File: src/rtl/pixel_mem_arbiter_if.sv
// Bundle of every arbitrated signal around the pixel frame RAM: two writers, VGA fetch, CPU read-back and the RAM ports.
// Pure wiring, no latency of its own.
// Requesters hold *_req until they see the matching *_gnt; VGA is never held off.
interface pixel_mem_arbiter_if #(
    parameter int AW = 18,
    parameter int DW = 32,
    parameter int QW = 8
);
    // Writer 0 (processor store path)
    logic          m0_wr_req;
    logic [AW-1:0] m0_wr_addr;
    logic [DW-1:0] m0_wr_data;
    logic          m0_wr_gnt;

    // Writer 1 (image loader)
    logic          m1_wr_req;
    logic [AW-1:0] m1_wr_addr;
    logic [DW-1:0] m1_wr_data;
    logic          m1_wr_gnt;

    // VGA scan-out fetch (absolute priority on the read port)
    logic          vga_rd_en;
    logic [AW-1:0] vga_rd_addr;

    // Processor read-back
    logic          cpu_rd_req;
    logic [AW-1:0] cpu_rd_addr;
    logic          cpu_rd_gnt;
    logic          cpu_rd_valid;
    logic [QW-1:0] cpu_rd_data;

    // Status
    logic          wr_oob_err;

    // RAM write and read ports
    logic          ram_wren;
    logic [AW-1:0] ram_wraddress;
    logic [DW-1:0] ram_data;
    logic [AW-1:0] ram_rdaddress;
    logic [QW-1:0] ram_q;

    // Arbiter side
    modport slave (
        input  m0_wr_req, m0_wr_addr, m0_wr_data,
        output m0_wr_gnt,
        input  m1_wr_req, m1_wr_addr, m1_wr_data,
        output m1_wr_gnt,
        input  vga_rd_en, vga_rd_addr,
        input  cpu_rd_req, cpu_rd_addr,
        output cpu_rd_gnt, cpu_rd_valid, cpu_rd_data,
        output wr_oob_err,
        output ram_wren, ram_wraddress, ram_data, ram_rdaddress,
        input  ram_q
    );

    // Everything surrounding the arbiter: requesters plus the RAM instance
    modport master (
        output m0_wr_req, m0_wr_addr, m0_wr_data,
        input  m0_wr_gnt,
        output m1_wr_req, m1_wr_addr, m1_wr_data,
        input  m1_wr_gnt,
        output vga_rd_en, vga_rd_addr,
        output cpu_rd_req, cpu_rd_addr,
        input  cpu_rd_gnt, cpu_rd_valid, cpu_rd_data,
        input  wr_oob_err,
        input  ram_wren, ram_wraddress, ram_data, ram_rdaddress,
        output ram_q
    );
endinterface

File: src/rtl/pixel_mem_arbiter.sv
// Owns both pixel frame RAM ports: round-robin write port for m0/m1, VGA-first read port lending idle slots to the CPU.
// Write grant combinational, RAM write issued 1 cycle later; CPU read data valid RD_LAT+1 cycles after its grant.
// Writers/CPU stall by holding req until gnt; VGA is never stalled. Optional stall counters under PIXMEM_ARB_PERF_EN.
module pixel_mem_arbiter #(
    parameter int          AW     = 18,
    parameter int          DW     = 32,
    parameter int          QW     = 8,
    parameter int unsigned DEPTH  = 262144,
    parameter int          RD_LAT = 2
) (
    input  logic        clk,
    input  logic        reset,
`ifdef PIXMEM_ARB_PERF_EN
    input  logic        perf_clr,
    output logic [15:0] m0_stall_cnt,
    output logic [15:0] m1_stall_cnt,
    output logic [15:0] cpu_rd_stall_cnt,
`endif
    pixel_mem_arbiter_if.slave bus
);

    // DEPTH may equal 2**AW, so compare with one extra bit of headroom.
    localparam logic [AW:0] DEPTH_LIM = (AW + 1)'(DEPTH);

    // ------------------------------------------------------------------
    // Write port arbitration
    // ------------------------------------------------------------------
    logic          last_wr;       // index of the most recent write winner
    logic          gnt0;
    logic          gnt1;
    logic          wr_any;
    logic [AW-1:0] sel_addr;
    logic [DW-1:0] sel_data;
    logic          sel_in_range;

    // Round-robin grant: a lone requester always wins, a tie goes to the one that did not win last.
    always_comb begin
        gnt0 = 1'b0;
        gnt1 = 1'b0;
        if (!reset) begin
            if (bus.m0_wr_req && bus.m1_wr_req) begin
                gnt0 = last_wr;
                gnt1 = ~last_wr;
            end else begin
                gnt0 = bus.m0_wr_req;
                gnt1 = bus.m1_wr_req;
            end
        end
    end

    assign wr_any        = gnt0 | gnt1;
    assign bus.m0_wr_gnt = gnt0;
    assign bus.m1_wr_gnt = gnt1;

    // Steer the winning writer's address/data toward the registered issue stage.
    always_comb begin
        sel_addr = bus.m0_wr_addr;
        sel_data = bus.m0_wr_data;
        if (gnt1) begin
            sel_addr = bus.m1_wr_addr;
            sel_data = bus.m1_wr_data;
        end
    end

    assign sel_in_range = ({1'b0, sel_addr} < DEPTH_LIM);

    // Remember the last winner; after reset m0 is favoured on the first tie.
    always_ff @(posedge clk) begin
        if (reset) begin
            last_wr <= 1'b1;
        end else if (gnt0) begin
            last_wr <= 1'b0;
        end else if (gnt1) begin
            last_wr <= 1'b1;
        end
    end

    // ------------------------------------------------------------------
    // Registered write issue and out-of-range tracking
    // ------------------------------------------------------------------
    logic          wren_q;
    logic [AW-1:0] waddr_q;
    logic [DW-1:0] wdata_q;
    logic          oob_q;

    // Issue the granted write one cycle later; out-of-range writes are accepted but never reach the RAM.
    always_ff @(posedge clk) begin
        if (reset) begin
            wren_q  <= 1'b0;
            waddr_q <= '0;
            wdata_q <= '0;
        end else begin
            wren_q <= wr_any & sel_in_range;
            if (wr_any) begin
                waddr_q <= sel_addr;
                wdata_q <= sel_data;
            end
        end
    end

    // Sticky flag for any dropped out-of-range write; only reset clears it.
    always_ff @(posedge clk) begin
        if (reset) begin
            oob_q <= 1'b0;
        end else if (wr_any && !sel_in_range) begin
            oob_q <= 1'b1;
        end
    end

    assign bus.ram_wren      = wren_q;
    assign bus.ram_wraddress = waddr_q;
    assign bus.ram_data      = wdata_q;
    assign bus.wr_oob_err    = oob_q;

    // ------------------------------------------------------------------
    // Read port: VGA first, CPU gets leftover cycles
    // ------------------------------------------------------------------
    logic              rd_gnt;
    logic [RD_LAT-1:0] rd_pipe;     // one bit per CPU read in flight inside the RAM
    logic              rd_vld_q;
    logic [QW-1:0]     rd_dat_q;

    // Unregistered mux so VGA sees the bare RAM latency.
    assign bus.ram_rdaddress = bus.vga_rd_en ? bus.vga_rd_addr : bus.cpu_rd_addr;
    assign rd_gnt            = bus.cpu_rd_req & ~bus.vga_rd_en & ~reset;
    assign bus.cpu_rd_gnt    = rd_gnt;

    // Track CPU reads through the RAM latency; reset drops anything in flight.
    always_ff @(posedge clk) begin
        if (reset) begin
            rd_pipe <= '0;
        end else begin
            rd_pipe[0] <= rd_gnt;
            for (int i = 1; i < RD_LAT; i++) begin
                rd_pipe[i] <= rd_pipe[i-1];
            end
        end
    end

    // Capture ram_q when the tracked read lands and pulse valid the following cycle; data holds until the next return.
    always_ff @(posedge clk) begin
        if (reset) begin
            rd_vld_q <= 1'b0;
            rd_dat_q <= '0;
        end else begin
            rd_vld_q <= rd_pipe[RD_LAT-1];
            if (rd_pipe[RD_LAT-1]) begin
                rd_dat_q <= bus.ram_q;
            end
        end
    end

    assign bus.cpu_rd_valid = rd_vld_q;
    assign bus.cpu_rd_data  = rd_dat_q;

`ifdef PIXMEM_ARB_PERF_EN
    // ------------------------------------------------------------------
    // Stall counters
    // ------------------------------------------------------------------
    logic m0_stall;
    logic m1_stall;
    logic rd_stall;

    assign m0_stall = bus.m0_wr_req  & ~gnt0;
    assign m1_stall = bus.m1_wr_req  & ~gnt1;
    assign rd_stall = bus.cpu_rd_req & ~rd_gnt;

    // Count waiting cycles per requester, saturating at all-ones; clear beats increment.
    always_ff @(posedge clk) begin
        if (reset || perf_clr) begin
            m0_stall_cnt     <= '0;
            m1_stall_cnt     <= '0;
            cpu_rd_stall_cnt <= '0;
        end else begin
            if (m0_stall && (m0_stall_cnt != 16'hFFFF)) begin
                m0_stall_cnt <= m0_stall_cnt + 16'd1;
            end
            if (m1_stall && (m1_stall_cnt != 16'hFFFF)) begin
                m1_stall_cnt <= m1_stall_cnt + 16'd1;
            end
            if (rd_stall && (cpu_rd_stall_cnt != 16'hFFFF)) begin
                cpu_rd_stall_cnt <= cpu_rd_stall_cnt + 16'd1;
            end
        end
    end
`endif

endmodule

File: src/flat_wrapper.sv
// flat-port wrapper written by rule: the top's interface ports become plain ports
module pixel_mem_arbiter_flat 
#(
    parameter int          AW     = 18,
    parameter int          DW     = 32,
    parameter int          QW     = 8,
    parameter int unsigned DEPTH  = 262144,
    parameter int          RD_LAT = 2
)
  (clk, reset, bus_m0_wr_req, bus_m0_wr_addr, bus_m0_wr_data, bus_m0_wr_gnt, bus_m1_wr_req, bus_m1_wr_addr, bus_m1_wr_data, bus_m1_wr_gnt, bus_vga_rd_en, bus_vga_rd_addr, bus_cpu_rd_req, bus_cpu_rd_addr, bus_cpu_rd_gnt, bus_cpu_rd_valid, bus_cpu_rd_data, bus_wr_oob_err, bus_ram_wren, bus_ram_wraddress, bus_ram_data, bus_ram_rdaddress, bus_ram_q);
  pixel_mem_arbiter_if #(.AW(AW), .DW(DW), .QW(QW)) bus_i ();
  input  logic clk;
  input  logic reset;
  input wire logic [$bits(bus_i.m0_wr_req)-1:0] bus_m0_wr_req;
  input wire logic [$bits(bus_i.m0_wr_addr)-1:0] bus_m0_wr_addr;
  input wire logic [$bits(bus_i.m0_wr_data)-1:0] bus_m0_wr_data;
  output wire logic [$bits(bus_i.m0_wr_gnt)-1:0] bus_m0_wr_gnt;
  input wire logic [$bits(bus_i.m1_wr_req)-1:0] bus_m1_wr_req;
  input wire logic [$bits(bus_i.m1_wr_addr)-1:0] bus_m1_wr_addr;
  input wire logic [$bits(bus_i.m1_wr_data)-1:0] bus_m1_wr_data;
  output wire logic [$bits(bus_i.m1_wr_gnt)-1:0] bus_m1_wr_gnt;
  input wire logic [$bits(bus_i.vga_rd_en)-1:0] bus_vga_rd_en;
  input wire logic [$bits(bus_i.vga_rd_addr)-1:0] bus_vga_rd_addr;
  input wire logic [$bits(bus_i.cpu_rd_req)-1:0] bus_cpu_rd_req;
  input wire logic [$bits(bus_i.cpu_rd_addr)-1:0] bus_cpu_rd_addr;
  output wire logic [$bits(bus_i.cpu_rd_gnt)-1:0] bus_cpu_rd_gnt;
  output wire logic [$bits(bus_i.cpu_rd_valid)-1:0] bus_cpu_rd_valid;
  output wire logic [$bits(bus_i.cpu_rd_data)-1:0] bus_cpu_rd_data;
  output wire logic [$bits(bus_i.wr_oob_err)-1:0] bus_wr_oob_err;
  output wire logic [$bits(bus_i.ram_wren)-1:0] bus_ram_wren;
  output wire logic [$bits(bus_i.ram_wraddress)-1:0] bus_ram_wraddress;
  output wire logic [$bits(bus_i.ram_data)-1:0] bus_ram_data;
  output wire logic [$bits(bus_i.ram_rdaddress)-1:0] bus_ram_rdaddress;
  input wire logic [$bits(bus_i.ram_q)-1:0] bus_ram_q;
  assign bus_i.m0_wr_req = bus_m0_wr_req;
  assign bus_i.m0_wr_addr = bus_m0_wr_addr;
  assign bus_i.m0_wr_data = bus_m0_wr_data;
  assign bus_m0_wr_gnt = bus_i.m0_wr_gnt;
  assign bus_i.m1_wr_req = bus_m1_wr_req;
  assign bus_i.m1_wr_addr = bus_m1_wr_addr;
  assign bus_i.m1_wr_data = bus_m1_wr_data;
  assign bus_m1_wr_gnt = bus_i.m1_wr_gnt;
  assign bus_i.vga_rd_en = bus_vga_rd_en;
  assign bus_i.vga_rd_addr = bus_vga_rd_addr;
  assign bus_i.cpu_rd_req = bus_cpu_rd_req;
  assign bus_i.cpu_rd_addr = bus_cpu_rd_addr;
  assign bus_cpu_rd_gnt = bus_i.cpu_rd_gnt;
  assign bus_cpu_rd_valid = bus_i.cpu_rd_valid;
  assign bus_cpu_rd_data = bus_i.cpu_rd_data;
  assign bus_wr_oob_err = bus_i.wr_oob_err;
  assign bus_ram_wren = bus_i.ram_wren;
  assign bus_ram_wraddress = bus_i.ram_wraddress;
  assign bus_ram_data = bus_i.ram_data;
  assign bus_ram_rdaddress = bus_i.ram_rdaddress;
  assign bus_i.ram_q = bus_ram_q;
  pixel_mem_arbiter #(.AW(AW), .DW(DW), .QW(QW), .DEPTH(DEPTH), .RD_LAT(RD_LAT)) u_core (.clk(clk), .reset(reset), .bus(bus_i));
endmodule
File: config.mk
export PLATFORM = asap7
export DESIGN_NAME = pixel_mem_arbiter_flat
export DESIGN_NICKNAME = d
export VERILOG_FILES = /design/src/rtl/pixel_mem_arbiter_if.sv /design/src/rtl/pixel_mem_arbiter.sv /design/src/flat_wrapper.sv
export SDC_FILE = /design/constraint.sdc
export NUM_CORES = 1
export LEC_CHECK = 0
export BUFFER_PORTS_ARGS = -buffer_cell BUFx2_ASAP7_75t_R
export CAP_MARGIN = 10
export CELL_PAD_IN_SITES_DETAIL_PLACEMENT = 1
export CELL_PAD_IN_SITES_GLOBAL_PLACEMENT = 1
export CORE_ASPECT_RATIO = 1.5
export CORE_UTILIZATION = 36
export CORNER = BC
export CTS_BUF_LIST = BUFx8_ASAP7_75t_R
export CTS_CLUSTER_SIZE = 20
export DETAILED_ROUTE_END_ITERATION = 10
export PLACE_DENSITY = 0.86
export SETUP_SLACK_MARGIN = 15.0
export SLEW_MARGIN = 20
export SYNTH_ARGS = -nofsm -noshare
export SYNTH_HDL_FRONTEND = slang
export SYNTH_SLANG_ARGS = --single-unit
File: constraint.sdc
# times in ps, capacitances in fF
create_clock -name clk -period 450 [get_ports clk]
set_clock_uncertainty 20 [all_clocks]
set_input_delay 45 -clock clk [delete_from_list [all_inputs] [get_ports clk]]
set_output_delay 45 -clock clk [all_outputs]
set_load 5 [all_outputs]
==> metrics.txt, run 1 <==
Slew Limit Fails 0; share of layout cells above drive strength 1 64.02%; Die X 11.37 um; CTS Hold Buffers Added 2; Max Cap Viol 0; TritonCTS Sinks 63; Layout area overhead 40.42%; floorplan row count 51; post-synthesis net count 527; endpoints failing hold 0; Syn. warnings 1; worst hold path class primary input to register; PD cells 8895 nW/um^2; min cycle time layout 345.1 ps; reg2reg path depth 6; flops & latches, synth 63; Placer Congestion 0.5736; drt initial violations 97; first-pass GRT wire length 2222 um; Post-Route WL 1461 um; vias in the first global route 4543; Lkg Pwr 0.04007 uW; critical path data arrival time 280 ps; H-tree levels 3; synthesized instance count 377; TritonCTS clock tree done; Ports 232; antenna cells 0; Cell variety after synth 19; setup TNS 0 ps; Initial Util 36.87%; 1st-pass router iterations 4; sequential area share after synthesis 38.73%; gr ovfl total 0; CP Capture Type output pin; # DRC 0; synthesized area per cell 0.1258 um^2; total power 592.4 uW; fmax 2898 MHz; Worst Path Max Fanout 51; final setup vio count 0; required time of the critical path 385 ps; drt via density 6.150; critical path launch point u_core.last_wr; Chip Height 16.06 um; slew margin rel. 45.67%; CTS resizes 0; RSZ-0062 raised after global routing no; clock root cell BUFx8; TritonCTS Buffers 9; worst reg2reg setup slack 173 ps; Reg clk slew, reported paths 12 ps; top-area cell type share of the netlist area 38.73%; via count 4268; mapped cell area 47.43 um^2; Avg WL per Cell 2.105 um; Min-Delay Path Depth 2; setup bufs post-CTS 0; largest vdd supply drop 2.753 mV; Setup crit start kind register; post-detail-place hpwl 1147 um; Worst Tran Pin Value 173.9 ps; core area 128.6 um^2; main area contributors after synthesis DFFHQNx1, AO221x2, AND2x2; DIE AREA 182.6 um^2; worst-skew pair later-pin latency 40 ps; status finished, final reports clean; Total GRT Usage 9.659%; CTS Buffer Depth 2; Worst Min Path Start bus_ram_q[2]; worst reg2reg path startpoint u_core.last_wr; I/O Buffers 230; Nets 738; Crit Path Class register to output pin; Synth area leader DFFHQNx1; Antenna Nets Post-Route 0; largest net degree at the start of global routing 53; period utilization 76.68%
-- cell usage after synthesis, drive strengths merged --
master  count
AND3       52
AO221      50
AND2       70
TIELO       1
NOR2        3
AO21       19
OR3         1
DFFHQN     63
BUF        34
NAND2       9
INV        65
OR2         1
OA211       9
-- layer usage --
| layer | track usage, % | wire length [um] | up-vias |
|---|---|---|---|
| M7 | 0 | 0 | - |
| M6 | 0 | 0 | 0 |
| M5 | 4.749 | 107 | 2 |
| M4 | 5.294 | 198 | 117 |
| M3 | 19.95 | 694 | 333 |
| M2 | 17.20 | 461 | 2122 |
| M1 | - | - | 1694 |
-- flip-flops by register name, summed over array words and instances (netlist names) --
| register | count |
|---|---|
| u_core.bus.ram_data | 32 |
| u_core.bus.ram_wraddress | 18 |
| u_core.bus.cpu_rd_data | 8 |
| u_core.rd_pipe | 2 |
| u_core.bus.cpu_rd_valid | 1 |
| u_core.bus.ram_wren | 1 |
| u_core.last_wr | 1 |
-- power breakdown --
group,internal [uW],switching (uW),leakage (uW)
clock,105,80.9,0.00172
sequential,233,6.01,0.0101
combinational,80.6,87.4,0.0283
total,418,174,0.0401
-- cell families (layout without fill, tap and decap cells) --
logic type      count (synthesis)  count (layout)  synth area share [%]
simple gates                  136             136                 26.22
buf+inv                        99             314                 12.36
compound gates                 78              78                 22.59
flops                          63              63                 38.73
other cells                     1               1               0.09222
-- critical path: stages, from the launching register on --
cell	delay [ps]
DFFHQNx1	42
INVx2	7
AND2x2	16
OR3x2	68
INVx4	59
BUFx2	33
-- layout make-up --
type                            instances  area [um^2]
Timing Repair Buffer                  234        17.09
Clock buffer                           10        1.750
Tap cell                              102        2.974
Fill cell                             984        62.04
Inverter                               65        2.901
Tie cell                                1      0.04374
Clock inverter                          5       0.3208
Multi-Input combinational cell        214        23.15
Sequential cell                        63        18.37
-- cells in the final DEF (no fill, tap or decap), types with 2 or more instances in the layout --
cell type	n
BUFx2	232
INVx1	65
DFFHQNx1	63
AND2x2	61
AND3x1	52
AO221x2	49
AO21x1	19
BUFx8	10
OA211x2	9
AND2x4	9
NAND2x1	9
NOR2x1	3
INVx4	2
INVx3	2
BUFx3	2
-- per-stage QoR --
stage / util (%) / area [um^2] / hold WS, ps / std cells / worst slack [ps]
final: 51.77 / 66.60 / 4.267 / 694 / 104.9
after global placement: 50.05 / 64.39 / 14.19 / 677 / 139.1
after CTS: 51.77 / 66.60 / 3.873 / 694 / 104.7
after detailed placement: 50.05 / 64.39 / 14.70 / 677 / 136.5
after global routing: 51.77 / 66.60 / 2.037 / 694 / 91.72
after floorplan: - / 47.43 / 12.41 / 377 / 255.6
-- path summary, 6_finish.rpt --
path	end
max	bus_m1_wr_gnt
min	u_core.bus.cpu_rd_data[2]
max reg2reg	u_core.bus.ram_data[11]
min reg2reg	u_core.rd_pipe[1]
(Power assumes the default switching activity.)
==> run 2: changes to the inputs <==
--- a/config.mk
+++ b/config.mk
@@ -10,12 +10,12 @@
 export CELL_PAD_IN_SITES_DETAIL_PLACEMENT = 1
 export CELL_PAD_IN_SITES_GLOBAL_PLACEMENT = 1
 export CORE_ASPECT_RATIO = 1.5
-export CORE_UTILIZATION = 36
+export CORE_UTILIZATION = 30
 export CORNER = BC
 export CTS_BUF_LIST = BUFx8_ASAP7_75t_R
 export CTS_CLUSTER_SIZE = 20
 export DETAILED_ROUTE_END_ITERATION = 10
-export PLACE_DENSITY = 0.86
+export PLACE_DENSITY = 0.76
 export SETUP_SLACK_MARGIN = 15.0
 export SLEW_MARGIN = 20
 export SYNTH_ARGS = -nofsm -noshare
==> constraint.sdc (replaced) <==
# times in ps, capacitances in fF
create_clock -name clk -period 290 [get_ports clk]
set_clock_uncertainty 20 [all_clocks]
set_input_delay 29 -clock clk [delete_from_list [all_inputs] [get_ports clk]]
set_output_delay 29 -clock clk [all_outputs]
set_load 5 [all_outputs]
==> metrics.txt, run 2 (synthesis results as in run 1) <==
WP depth 5 (unchanged); first-pass GRT wire length 2517 um (+13%); Crit Path Class register to output pin; Worst Path Max Fanout 51 (unchanged); crit path buf inv count 3 (unchanged); Slew Limit Fails 0 (unchanged); total power 981.3 uW (+66%); critical path launch point u_core.last_wr; Lkg Pwr 0.04571 uW (+14%); part of the power in registers 37.8% (-2.5 points); drt via density 5.804 (-5.6%); antenna cells 0 (unchanged); worst setup path end bus_m1_wr_gnt; min cycle time layout 247.5 ps; period utilization 85.34%; CP Capture Type output pin; Psw 283.5 uW (+63%); largest vdd supply drop 5.567 mV (+100%); worst hold path class primary input to register; critical path data arrival time 198 ps (-82 ps); Layout area overhead 60.04%; 1st-pass router iterations 5 (+1); post-detail-place hpwl 1132 um (-1.3%); DIE AREA 213.4 um^2 (+17%); Avg WL per Cell 1.932 um (-8.2%); reg2reg path depth 7 (+1); share of layout cells above drive strength 1 70.17% (+6.1 points); M2 wire length 489 um (+6.1%); fmax 4041 MHz; Setup crit start kind register; PnR worst setup slack 42.53 ps (-62.40 ps); PD cells 12930 nW/um^2 (+45%); Die X 12.27 um (+7.9%); combinational power share 31.4% (+3.0 points); core area 154.3 um^2 (+20%); setup TNS 0 ps (unchanged); Ports 232 (unchanged); RSZ-0062 raised after global routing no; CP max stage cell DFFHQNx1; via count 4794 (+12%); Max stage delay on crit path 42 ps (-26 ps); Max Cap Viol 0 (unchanged); worst reg2reg setup slack 54 ps (-119 ps); r2r endpoint u_core.bus.ram_data[29]; most common cell after layout, fill and taps aside BUFx2; Internal 697.8 uW (+67%); number of flip-flops in the largest register 32 (unchanged); drt initial violations 165 (+70%); floorplan row count 56 (+9.8%); gr ovfl total 0 (unchanged); wire length on M3 780 um (+12%); final setup vio count 0 (unchanged); largest net degree at the start of global routing 52 (-1.9%); Initial Util 30.74% (-6.1 points); fillers 1187 (+21%); CTS resizes 0 (unchanged); slew margin rel. 58.79% (+13 points); vias in the first global route 5316 (+17%); clock root cell BUFx8; worst-skew pair later-pin latency 39 ps (about the same); worst reg2reg path startpoint u_core.last_wr; I/O Buffers 230 (unchanged); Chip Height 17.40 um (+8.4%); register area 18.37 um^2 (unchanged); Antenna Nets Post-Route 0 (unchanged); # DRC 0 (unchanged); Worst Tran Pin Value 131.9 ps (-41.99 ps); Worst Min Path Start bus_ram_q[7]; critical path's top delay family buffers and inverters; M4 Routed Length 213 um (+7.6%); most frequent cells in the layout BUFx2, INVx1, DFFHQNx1, AND2x2, AND3x1; Post-Route WL 1596 um (+9.2%); status finished, final reports clean; endpoints failing hold 0 (unchanged); TritonCTS clock tree done; H-tree levels 3 (unchanged); Nets 859 (+16%); TritonCTS Sinks 63 (unchanged); multi-input combinational cell area 23.15 um^2 (unchanged); Clock Power Share 30.8% (-0.5 points); switch share 28.89% (-0.54 points); CTS Buffer Depth 2 (unchanged); TritonCTS Buffers 9 (unchanged); Placer Congestion 0.5728 (-0.14%); Place WS 77.85 ps (-58.66 ps); worst-path cell chain INVx2, AND2x2, OR3x2, INVx4, BUFx2; Reg clk slew, reported paths 12 ps (about the same); Total GRT Usage 9.157% (-0.50 points); required time of the critical path 241 ps (-144 ps)
## run 2: cell types whose count changed in the layout (fill, tap and decap cells not counted)
cell   change
BUFx2    +118
BUFx8      +1
INVx3      -2
INVx2      +2
BUFx3      +3
## run 2: final cells by class
class | count | share of cell area [%]
Timing Repair Buffer | 355 | 34.19
Multi-Input combinational cell | 214 | 30.50
Sequential cell | 63 | 24.20
Tap cell | 112 | 4.303
Inverter | 65 | 3.823
Clock buffer | 11 | 2.536
Clock inverter | 5 | 0.3842
Tie cell | 1 | 0.05763
## run 2: per-stage QoR
stage,utilization (%),hold WS [ps],cell area (um^2),instances
6_report,49.19,1.527,75.90,826
5_1_grt,49.19,0.1157,75.90,826
4_1_cts,49.09,0.2412,75.76,824
3_5_place_dp,42.08,13.12,64.94,690
3_3_place_gp,42.08,13.35,64.94,690
2_1_floorplan,-,4.206,47.43,377
## run 2: timing repair
item / 4_1_cts / 5_1_grt
setup buffers: 0 / 0
endpoints found under the hold margin: 62 / 2
hold buffers: 118 / 2
## run 2: power by group through the flow
stage | sequential (uW) | clock (uW) | combinational (uW)
floorplan | 378 | 0 | 172
global placement | 380 | 0 | 259
detailed placement | 380 | 0 | 262
CTS | 371 | 308 | 308
global route | 372 | 317 | 320
finish | 371 | 302 | 308
## run 2: worst min-delay path, cell delays in order
cell and delay [ps]:
BUFx2 10, BUFx2 12, OA211x2 21
## run 2: layer usage
metal	global-route usage (%)	vias up	part of all wire, %
M2	15.76	2384	31
M7	0	-	0
M1	-	1937	-
M4	5.497	110	13
M3	19.67	363	49
M5	3.702	0	7.0
M6	0	0	0
## run 2: how the worst min path moves through the flow
stage                                end  slack [ps]  cells past startpoint
3_3_place_gp           u_core.rd_pipe[1]          13                      1
4_1_cts        u_core.bus.cpu_rd_data[0]         0.2                      3
2_1_floorplan    u_core.bus.cpu_rd_valid           4                      1
3_5_place_dp           u_core.rd_pipe[1]          13                      1
6_report       u_core.bus.cpu_rd_data[7]           2                      3
5_1_grt        u_core.bus.cpu_rd_data[7]         0.1                      3
==> run 3: changes to the inputs <==
--- a/config.mk
+++ b/config.mk
@@ -15,7 +15,7 @@
 export CTS_BUF_LIST = BUFx8_ASAP7_75t_R
 export CTS_CLUSTER_SIZE = 20
 export DETAILED_ROUTE_END_ITERATION = 10
-export PLACE_DENSITY = 0.76
+export PLACE_DENSITY_LB_ADDON = 0.08
 export SETUP_SLACK_MARGIN = 15.0
 export SLEW_MARGIN = 20
 export SYNTH_ARGS = -nofsm -noshare
==> metrics.txt, run 3 (synthesis results as in run 1) <==
Lkg Pwr 0.04593 uW (+0.48%); clock root cell BUFx8; Min-Delay Path Depth 3 (unchanged); finished layout cell area 76.12 um^2 (+0.29%); TritonCTS Buffers 9 (unchanged); critical path data arrival time 206 ps (+7 ps); Placer Congestion 0.5506 (-3.9%); Ports 232 (unchanged); CP Capture Type output pin; number of flip-flops in the largest register 32 (unchanged); 1st-pass router iterations 4 (-1); drt via density 5.754 (-0.87%); setup TNS 0 ps (unchanged); Die X 12.27 um (unchanged); TritonCTS Sinks 63 (unchanged); Worst Tran Pin Value 104.5 ps (-27.32 ps); Avg WL per Cell 1.906 um (-1.4%); vias in the first global route 5268 (-0.90%); TritonCTS clock tree done; total power 982.5 uW (+0.12%); PD cells 12910 nW/um^2 (-0.17%); largest vdd supply drop 4.529 mV (-19%); period utilization 87.87% (+2.5 points); Initial Util 30.74% (unchanged); Layout area overhead 60.50%; Worst Path Max Fanout 51 (unchanged); Slew Limit Fails 0 (unchanged); # DRC 0 (unchanged); worst-skew pair later-pin latency 39 ps (about the same); gr ovfl total 0 (unchanged); slew margin rel. 67.33% (+8.5 points); antenna cells 0 (unchanged); DIE AREA 213.4 um^2 (unchanged); Crit Path Class register to output pin; required time of the critical path 241 ps (about the same); setup bufs post-CTS 0 (unchanged); most frequent cells in the layout BUFx2, INVx1, DFFHQNx1, AND2x2, AND3x1; first-pass GRT wire length 2435 um (-3.3%); status finished, final reports clean; reg2reg path depth 6 (-1); share of layout cells above drive strength 1 70.25% (+0.083 points); post-detail-place hpwl 1147 um (+1.4%); via count 4764 (-0.63%); M4 Routed Length 200 um (-6.1%); fmax 3924 MHz (-2.9%); Post-Route WL 1578 um (-1.1%); M2 wire length 509 um (+4.1%); wire length on M3 750 um (-3.8%); fillers 1199 (+1.0%); CTS Buffer Depth 2 (unchanged); Total GRT Usage 8.917% (-0.24 points); Chip Height 17.40 um (unchanged); Nets 861 (+0.23%); RSZ-0062 raised after global routing no; drt initial violations 195 (+18%); Setup crit start kind register; Antenna Nets Post-Route 0 (unchanged); min cycle time layout 254.8 ps (+7.363 ps); I/O Buffers 230 (unchanged); final setup vio count 0 (unchanged); core area 154.3 um^2 (unchanged); floorplan row count 56 (unchanged); H-tree levels 3 (unchanged); worst hold path class primary input to register; largest net degree at the start of global routing 52 (unchanged); endpoints failing hold 0 (unchanged); Max Cap Viol 0 (unchanged); Placed Area 65.09 um^2 (+0.22%); register area 18.37 um^2 (unchanged); Reg clk slew, reported paths 11 ps (about the same); multi-input combinational cell area 23.15 um^2 (unchanged); most common cell after layout, fill and taps aside BUFx2
-- run 3: routing by layer --
layer,up-vias,track usage [%]
M1,1941,-
M2,2383,15.72
M3,317,18.60
M4,121,5.177
M5,2,4.120
M6,0,0
M7,-,0
-- run 3: worst paths after layout --
| kind | slack [ps] | from | to |
|---|---|---|---|
| worst min register to register | 14 | u_core.rd_pipe[0] | u_core.rd_pipe[1] |
| worst min-delay path | 2 | bus_ram_q[7] | u_core.bus.cpu_rd_data[7] |
| worst max-delay path | 35 | u_core.last_wr | bus_m1_wr_gnt |
| worst max register to register | 70 | u_core.last_wr | u_core.bus.ram_data[7] |
-- run 3: final cells by class --
type	instances	area share, %
timing repair buffer	357	34.38
sequential	63	24.13
multi-input combinational	214	30.42
tie	1	0.05746
tap	112	4.290
clock inverter	5	0.3831
clock buffer	11	2.528
inverter	65	3.812
-- run 3: metrics by stage --
step	utilization [%]	worst slack (ps)	instances	hold slack (ps)
6_report	49.33	35.17	828	1.642
5_1_grt	49.33	27.26	828	0.1937
4_1_cts	49.28	36.15	827	0.2874
3_5_place_dp	42.18	78.71	691	14.03
3_3_place_gp	42.18	80.16	691	12.94
2_1_floorplan	-	103.5	377	4.206
-- run 3: timing repair --
item / 4_1_cts / 5_1_grt
hold buffers: 120 / 1
resized for setup: 0 / 0
hold endpoints to repair: 62 / 1
-- run 3: worst max-delay path: stages, from the launching register on --
cell and delay, ps:
DFFHQNx1 41, INVx2 7, AND2x2 16, OR3x2 28
INVx4 31, BUFx2 31
-- run 3: where the power goes --
part           total, uW  internal (uW)  switching [uW]
Sequential           371            362            9.19
Clock                304            176             128
Combinational        308            160             148
